### config.mk
export PLATFORM = ihp-sg13g2
export DESIGN_NAME = switch_out_arbiter
export DESIGN_NICKNAME = d
export VERILOG_FILES = /design/src/rtl/switch_out_arbiter.sv
export SDC_FILE = /design/constraint.sdc
export NUM_CORES = 1
export LEC_CHECK = 0
export BUFFER_PORTS_ARGS = -buffer_cell sg13g2_buf_1
export CORE_ASPECT_RATIO = 1.2
export CORE_MARGIN = 20
export CORE_UTILIZATION = 53
export DETAILED_ROUTE_END_ITERATION = 8
export PLACE_DENSITY = 0.87
export SYNTH_ARGS = -nofsm -noshare
export SYNTH_HDL_FRONTEND = slang
export SYNTH_SLANG_ARGS = --single-unit
### constraint.sdc
create_clock -name clk -period 2.22 [get_ports clk]
set_input_delay 0.222 -clock clk [delete_from_list [all_inputs] [get_ports clk]]
set_output_delay 0.222 -clock clk [all_outputs]
set_load 0.05 [all_outputs]
### src/rtl/switch_out_arbiter.sv
// switch_out_arbiter: shares one NoC switch output port among IN_NUM input
// buffers. Round-robin arbitration picks an owner that then holds a wormhole
// lock until its tail flit is forwarded or the packet exceeds MAX_PACK_LEN.
//
// Ports:
//   clk              clock, all state on rising edge
//   a_rst            synchronous active-high reset
//   req_wr_ready_in  per-input "flit valid"
//   req_data_i       packed flits, input i at [i*FLIT_SIZE +: FLIT_SIZE]
//   req_r_ready_out  per-input pop strobe (flit accepted this cycle)
//   out_r_ready_in   downstream ready
//   out_wr_ready_out flit on data_o is valid
//   data_o           forwarded flit (0 when idle)
//   grant_o          one-hot owner, 0 when idle
//   busy_o           lock held
//   pack_cnt_o       packets forwarded (wrapping)
//   len_err_o        sticky over-length flag
module switch_out_arbiter #(
    parameter int unsigned DATA_SIZE    = 8,
    parameter int unsigned ADDR_SIZE    = 4,
    parameter int unsigned IN_NUM       = 5,
    parameter int unsigned MAX_PACK_LEN = 16,
    parameter int unsigned FLIT_SIZE    = DATA_SIZE + ADDR_SIZE + 1
) (
    input  logic                        clk,
    input  logic                        a_rst,
    input  logic [IN_NUM-1:0]           req_wr_ready_in,
    input  logic [IN_NUM*FLIT_SIZE-1:0] req_data_i,
    output logic [IN_NUM-1:0]           req_r_ready_out,
    input  logic                        out_r_ready_in,
    output logic                        out_wr_ready_out,
    output logic [FLIT_SIZE-1:0]        data_o,
    output logic [IN_NUM-1:0]           grant_o,
    output logic                        busy_o,
    output logic [31:0]                 pack_cnt_o,
    output logic                        len_err_o
);

    localparam int unsigned IDX_W = (IN_NUM > 1) ? $clog2(IN_NUM) : 1;
    localparam int unsigned CNT_W = $clog2(MAX_PACK_LEN + 1);

    typedef enum logic {
        ST_IDLE   = 1'b0,
        ST_LOCKED = 1'b1
    } state_t;

    state_t              state_q,    state_d;
    logic [IN_NUM-1:0]   grant_q,    grant_d;
    logic [IDX_W-1:0]    owner_q,    owner_d;
    logic [IDX_W-1:0]    ptr_q,      ptr_d;
    logic [CNT_W-1:0]    flit_cnt_q, flit_cnt_d;
    logic [31:0]         pack_cnt_q, pack_cnt_d;
    logic                len_err_q,  len_err_d;

    logic [FLIT_SIZE-1:0] owner_flit_c;
    logic                 owner_vld_c;
    logic                 xfer_c;
    logic                 tail_c;
    logic                 pick_found_c;
    logic [IDX_W-1:0]     pick_idx_c;

    // Datapath mux driven by the registered one-hot grant; all-zero grant
    // (idle) yields zero data and no strobes.
    always_comb begin
        owner_flit_c = '0;
        for (int unsigned i = 0; i < IN_NUM; i++) begin
            if (grant_q[i]) begin
                owner_flit_c = owner_flit_c | req_data_i[i*FLIT_SIZE +: FLIT_SIZE];
            end
        end
        owner_vld_c = |(grant_q & req_wr_ready_in);
        xfer_c      = owner_vld_c & out_r_ready_in;
        tail_c      = owner_flit_c[FLIT_SIZE-1];
    end

    // Round-robin search starting one past the previous owner.
    always_comb begin
        pick_found_c = 1'b0;
        pick_idx_c   = '0;
        for (int unsigned off = 1; off <= IN_NUM; off++) begin
            logic [IDX_W-1:0] cand;
            cand = IDX_W'((32'(ptr_q) + off) % IN_NUM);
            if (!pick_found_c && req_wr_ready_in[cand]) begin
                pick_found_c = 1'b1;
                pick_idx_c   = cand;
            end
        end
    end

    // Next-state logic.
    always_comb begin
        state_d    = state_q;
        grant_d    = grant_q;
        owner_d    = owner_q;
        ptr_d      = ptr_q;
        flit_cnt_d = flit_cnt_q;
        pack_cnt_d = pack_cnt_q;
        len_err_d  = len_err_q;

        unique case (state_q)
            ST_IDLE: begin
                if (pick_found_c) begin
                    state_d = ST_LOCKED;
                    owner_d = pick_idx_c;
                    grant_d = IN_NUM'(1) << pick_idx_c;
                end
            end
            ST_LOCKED: begin
                if (xfer_c) begin
                    flit_cnt_d = flit_cnt_q + CNT_W'(1);
                    if (tail_c) begin
                        pack_cnt_d = pack_cnt_q + 32'd1;
                        ptr_d      = owner_q;
                        flit_cnt_d = '0;
                        grant_d    = '0;
                        state_d    = ST_IDLE;
                    end else if (flit_cnt_q + CNT_W'(1) == CNT_W'(MAX_PACK_LEN)) begin
                        // Over-length packet: drop the lock without counting it.
                        len_err_d  = 1'b1;
                        ptr_d      = owner_q;
                        flit_cnt_d = '0;
                        grant_d    = '0;
                        state_d    = ST_IDLE;
                    end
                end
            end
            default: begin
                state_d = ST_IDLE;
                grant_d = '0;
            end
        endcase
    end

    // State registers.
    always_ff @(posedge clk) begin
        if (a_rst) begin
            state_q    <= ST_IDLE;
            grant_q    <= '0;
            owner_q    <= '0;
            ptr_q      <= IDX_W'(IN_NUM - 1);
            flit_cnt_q <= '0;
            pack_cnt_q <= '0;
            len_err_q  <= 1'b0;
        end else begin
            state_q    <= state_d;
            grant_q    <= grant_d;
            owner_q    <= owner_d;
            ptr_q      <= ptr_d;
            flit_cnt_q <= flit_cnt_d;
            pack_cnt_q <= pack_cnt_d;
            len_err_q  <= len_err_d;
        end
    end

    assign data_o           = owner_flit_c;
    assign out_wr_ready_out = owner_vld_c;
    assign req_r_ready_out  = grant_q & req_wr_ready_in & {IN_NUM{out_r_ready_in}};
    assign grant_o          = grant_q;
    assign busy_o           = (state_q == ST_LOCKED);
    assign pack_cnt_o       = pack_cnt_q;
    assign len_err_o        = len_err_q;

endmodule

==> results of run 1 <==
[where the power goes]
group,total [W],switching [W],internal [W]
sequential,0.00123,0.00000669,0.00122
clock,0.000347,0.000190,0.000157
combinational,0.000221,0.000151,0.0000693
total,0.00180,0.000348,0.00145
[final timing paths]
kind	start	end	slack, ps	cells after the start
setup reg to reg	ptr_q[2]	grant_o[3]	170	10
hold / removal	a_rst	pack_cnt_o[23]	220	2
hold reg to reg	flit_cnt_q[4]	flit_cnt_q[4]	280	1
setup / recovery	ptr_q[2]	grant_o[3]	170	10
[flip-flops by register name, summed over array words and instances (netlist names)]
name / cells
busy_o: 1
pack_cnt_o: 32
ptr_q: 3
grant_o: 5
len_err_o: 1
flit_cnt_q: 5
owner_q: 3
[cell type report]
type,instances,area [µm²],share of cell area
multi-input cells,324,3320,0.440
repair buffers,164,1190,0.157
clock inverters,6,32.7,0.00432
tie cells,50,363,0.0480
inverters,11,68.9,0.00912
flip-flops and latches,50,2450,0.324
clock buffers,9,131,0.0173
[layout by cell type (no fill, tap or decap), types with 13 or more instances in the layout]
cell type    n
buf_1      164
nor2_1      52
dfrbpq_1    50
tiehi       50
nand2_1     43
a22oi_1     33
nand3_1     31
xor2_1      23
o21ai_1     16
inv_1       14
and2_1      13
a21oi_1     13
[kinds of logic (layout without fill, tap and decap cells)]
family          after synthesis  in the layout  synth area share
simple gates                208            208             0.291
compound gates               72             72             0.119
buf+inv                      51            190            0.0975
flops                        50             50             0.383
xor+xnor                     34             34            0.0771
mux                          10             10            0.0323
other cells                   1             50           0.00113
[layer usage]
| metal | global-route usage | up-vias | share of wire |
|---|---|---|---|
| Metal3 | 0.121 | 131 | 0.40 |
| Metal4 | 0.00206 | 0 | 0.054 |
| Metal5 | 0 | - | 0 |
| Metal2 | 0.242 | 1547 | 0.55 |
| Metal1 | - | 1843 | - |
[through the flow]
stage	cells	instance area (µm²)	power, W
after CTS	613	7550	0.00181
after floorplan	475	6760	0.00140
after detailed placement	598	7390	0.00146
after global placement	598	7390	0.00146
after global routing	614	7560	0.00186
final	614	7560	0.00180
[critical path, cell delays in order (launching register included)]
cell	delay, ps
dfrbpq_1	260
buf_1	190
nor2b_2	210
a221oi_1	160
nand3b_1	210
a22oi_1	180
nand4_1	220
nand2b_1	90
buf_1	170
nand3_1	120
a21oi_1	90
[synth_stat cells (3+ instances only)]
library cell	count
a221oi_1	7
and2_1	13
buf_1	13
nand2b_1	7
and3_1	12
buf_2	8
nand2_1	43
or2_1	3
buf_8	9
xor2_1	23
dfrbpq_1	50
and4_1	6
nor2b_1	10
a21o_1	3
inv_1	8
nor3_1	9
a22oi_1	33
nand4_1	11
o21ai_1	16
buf_4	9
xnor2_1	11
nand3b_1	3
a21oi_1	13
nor2_1	52
mux2_1	6
mux2_2	3
nand3_1	31
==> impl_metrics.py, run 1 <==
metrics = {
    "status": {
        "status": "completed",
    },
    "timing": {
        "rsz0062_at_grt": "false",
        "setup_violations": 0,
        "final.setup.tns_ps": 0,
        "whs_ps": 217,
        "setup_slack_ps": 173,
        "fanout_violations": 0,
        "maxSlewHeadroom": 0.881,
        "fmax_mhz": 489,
        "min_period_ps": 2050,
        "period_share": 0.922,
        "drv_slew": 0,
        "worst_pin_slew_ps": 298,
        "hold_violations": 0,
        "fin_worst_skew_ps": 3.07,
    },
    "detailed_routing": {
        "wire_per_inst_um": 23.3,
        "wirelength_um": 14300,
        "wl_metal3_um": 5690,
        "vias": 3521,
        "via_per_inst": 5.73,
        "firstDrtPassIters": 4,
        "drc_errors": 0,
        "wl_metal4_um": 774,
        "wl_metal2_um": 7830,
        "drtIter0Drc": 258,
        "ant_nets": 0,
    },
    "setup_path": {
        "crit_type": "flop to flop",
        "crit_arrival_ps": 2150,
        "endpoint_kind": "flop",
        "required_ps": 2320,
        "worst_setup_path_start_kind": "flop",
        "path_max_fanout": 8,
    },
    "global_routing": {
        "grt-ovfl-total": 0,
        "grt_max_degree": 9,
        "grt_usage": 0.0874,
        "grt_pass1_wl_um": 22400,
        "grt_pass1_vias": 3385,
        "antenna_found_initial": 0,
    },
    "placed_design": {
        "io_buffer_count": 130,
        "place_congestion": 0.579,
        "place_ws_ps": 176,
        "dpl.hpwl_um": 12000,
    },
    "die": {
        "fp.coreArea_mm2": 0.0117,
        "die_x_um": 140,
        "die_y_um": 160,
        "ios": 131,
        "dieArea_mm2": 0.0225,
        "core.rowCount": 31,
        "start_util": 0.547,
        "taps": 0,
    },
    "pwr": {
        "leakage_nw": 288,
        "peakVddDrop_v": 0.00455,
        "power_density_mw_per_mm2": 238,
    },
    "finish": {
        "final_net_count": 683,
        "n_antenna_cell": 0,
        "syn2layout_area_growth_pct": 18.0,
        "post-route-util": 0.646,
        "fill_cells": 618,
        "drive_above_1_share": 0.0309,
    },
    "logic_synthesis": {
        "synth_flop_cell": "dfrbpq_1",
        "synth_area_leaders": "dfrbpq_1 38%, nor2_1 5.9%, a22oi_1 5.6%, xor2_1 5.2%, nand2_1 4.9%",
        "synth_seq_cells": 50,
        "synth_top_area_frac": 0.383,
        "netlist_area_mm2": 0.00640,
        "synth_cells": 426,
        "synth-seq-area-share": 0.383,
        "synth_top_cell_by_area": "dfrbpq_1",
        "syn_area_per_cell_um2": 15.0,
        "ys_types": 39,
        "yosys_warnings": 1,
    },
    "clock_network": {
        "cts_max_level": 3,
        "cts.path.max_buffers": 2,
        "cts_hold_buffers": 0,
        "clock_sinks": 50,
        "root_buffer": "buf_4",
        "cts-resized-gates": 0,
        "clock_latency_ps": 230,
        "clkSlewWorstSetupHoldPaths_ps": 50,
        "cts_made_buffers": 9,
        "cts_tree": "done",
        "cts_setup_buffers": 0,
    },
    "job": {
        "maxCapViolations": 0,
    },
    "worst_hold_path": {
        "hold_path.class": "input pin to flop",
    },
}
(Power assumes the default switching activity.)
==> run 2, diff against run 1 <==
--- a/config.mk
+++ b/config.mk
@@ -8,9 +8,9 @@
 export BUFFER_PORTS_ARGS = -buffer_cell sg13g2_buf_1
 export CORE_ASPECT_RATIO = 1.2
 export CORE_MARGIN = 20
-export CORE_UTILIZATION = 53
+export CORE_UTILIZATION = 48
 export DETAILED_ROUTE_END_ITERATION = 8
-export PLACE_DENSITY = 0.87
+export PLACE_DENSITY = 0.83
 export SYNTH_ARGS = -nofsm -noshare
 export SYNTH_HDL_FRONTEND = slang
 export SYNTH_SLANG_ARGS = --single-unit
==> constraint.sdc (replaced) <==
create_clock -name clk -period 1.84 [get_ports clk]
set_input_delay 0.184 -clock clk [delete_from_list [all_inputs] [get_ports clk]]
set_output_delay 0.184 -clock clk [all_outputs]
set_load 0.05 [all_outputs]
==> run 2 against run 1 <==
Clock skew grew 3.6 ps; combinational power grew 26%; critical path depth grew 1; cell count grew 4.9%; fmax grew 16%; clock power grew 26%; die area grew 7.6%; count of clock-buffer cells in the layout is the same; global-route usage shrank 0.34 points; setup slack lost 93 ps; critical endpoint is now grant_o[0]; largest cell class unchanged.
==> impl_metrics.py, run 2 (synthesis results as in run 1) <==
metrics = {
    "finish": {
        "largest_reg_flops": 32,
        "layout_commonest_cell": "buf_1",
        "syn2layout_area_growth_pct": 22.3,
        "n_antenna_cell": 0,
        "drive_above_1_share": 0.0497,
        "final_cell_area_mm2": 0.00783,
        "final_net_count": 713,
        "fin_cells": 644,
        "most-common-layout-cells": "185 x buf_1, 52 x nor2_1, 50 x tiehi",
    },
    "worst_hold_path": {
        "min-delay-start": "a_rst",
        "hold_depth": 2,
        "hold_path.class": "input pin to flop",
        "holdPathEnd": "pack_cnt_o[30]",
    },
    "setup_path": {
        "required_ps": 1950,
        "timing.rr.end": "grant_o[0]",
        "crit_arrival_ps": 1870,
        "reg2reg_slack_ps": 80,
        "reg2regPathDepth": 11,
        "crit_type": "flop to flop",
        "endpoint_kind": "flop",
        "worst_setup_path_start_kind": "flop",
        "path_max_fanout": 8,
        "r2r-start": "ptr_q[2]",
    },
    "placed_design": {
        "io_buffer_count": 130,
        "place_congestion": 0.573,
        "dpl_cell_area_mm2": 0.00750,
        "dpl.hpwl_um": 12700,
        "placed_cells": 611,
    },
    "pwr": {
        "peakVddDrop_v": 0.0109,
        "leakage_nw": 331,
        "power_density_mw_per_mm2": 280,
    },
    "timing": {
        "min_period_ps": 1760,
        "worst_pin_slew_ps": 252,
        "fanout_violations": 0,
        "rsz0062_at_grt": "true",
        "fmax_mhz": 568,
        "hold_violations": 0,
        "period_share": 0.956,
        "drv_slew": 0,
        "maxSlewHeadroom": 0.900,
        "setup_violations": 0,
        "fin_worst_skew_ps": 6.70,
    },
    "global_routing": {
        "busiest_layer": "Metal2",
        "use_metal4": 0,
        "grt_pass1_vias": 3550,
        "grt.metal2_usage": 0.236,
        "grt_pass1_wl_um": 23300,
        "grt-ovfl-total": 0,
        "grt_max_degree": 9,
        "gr-usage-metal3": 0.115,
        "grt_usage": 0.0840,
        "antenna_found_initial": 0,
    },
    "die": {
        "core.rowCount": 32,
        "die_x_um": 145,
        "start_util": 0.504,
        "ios": 131,
        "dieArea_mm2": 0.0242,
        "fp.coreArea_mm2": 0.0127,
        "die_y_um": 167,
        "taps": 0,
    },
    "detailed_routing": {
        "via_per_inst": 5.76,
        "wirelength_um": 15600,
        "ant_nets": 0,
        "firstDrtPassIters": 4,
        "drtIter0Drc": 257,
        "vias": 3707,
        "drc_errors": 0,
        "wire_per_inst_um": 24.2,
    },
    "clock_network": {
        "clock_sinks": 50,
        "clkSlewWorstSetupHoldPaths_ps": 50,
        "clock_latency_ps": 230,
        "cts_hold_buffers": 0,
        "cts_tree": "done",
        "cts_max_level": 3,
        "cts.path.max_buffers": 2,
        "cts_made_buffers": 9,
        "root_buffer": "buf_4",
    },
    "status": {
        "status": "completed",
    },
    "job": {
        "maxCapViolations": 0,
    },
}
## run 2: metrics by stage
stage | hold WS [ps] | util | worst slack [ps] | power [W] | setup TNS, ps
after floorplan | 260 | - | 34.7 | 0.00169 | 0
final | 148 | 0.616 | 80.8 | 0.00220 | 0
after global routing | 120 | 0.616 | -31.5 | 0.00227 | -99.1
after detailed placement | 274 | 0.590 | -82.4 | 0.00177 | -355
after CTS | 129 | 0.606 | 32.8 | 0.00220 | 0
after global placement | 269 | 0.590 | -5.19 | 0.00176 | -5.19
## run 2: power by group
part           switching, W  internal [W]
combinational      0.000187     0.0000906
sequential       0.00000813       0.00147
clock              0.000245      0.000190
total              0.000441       0.00175
## run 2: area by class of cell
class / count / area (µm²)
Clock buffer: 9 / 131
Inverter: 11 / 68.9
Fill cell: 733 / 4880
Timing Repair Buffer: 194 / 1450
Sequential cell: 50 / 2450
Multi-Input combinational cell: 324 / 3330
Tie cell: 50 / 363
Clock inverter: 6 / 32.7
## run 2: critical path, stage by stage (launching register included)
cell and delay, ps:
dfrbpq_2 250, buf_8 110, buf_1 70, mux2_1 160, mux4_1 210, o21ai_1 100, nor3_1 90, or4_1 210
a221oi_1 150, buf_2 130, nand2_1 70, o21ai_1 90
## run 2: worst max-delay path by stage
stage | startpoint | to | slack (ps) | depth (start not counted)
after detailed placement | ptr_q[2] | grant_o[2] | -80 | 10
after global placement | ptr_q[2] | grant_o[4] | -5 | 10
final | ptr_q[2] | grant_o[0] | 80 | 11
after floorplan | grant_o[2] | pack_cnt_o[28] | 30 | 12
after CTS | ptr_q[2] | grant_o[2] | 30 | 9
after global routing | ptr_q[1] | grant_o[2] | -30 | 10
## run 2: timing repair
item	CTS	global route
setup endpoints to repair	7	11
pin swaps	3	12
gates cloned	0	0
setup buffers	5	13
resized for setup	1	8
## run 2: metal layers
| layer | wire length, µm | vias up |
|---|---|---|
| Metal2 | 8770 | 1656 |
| Metal1 | - | 1899 |
| Metal4 | 861 | 0 |
| Metal3 | 5940 | 152 |
| Metal5 | 0 | - |
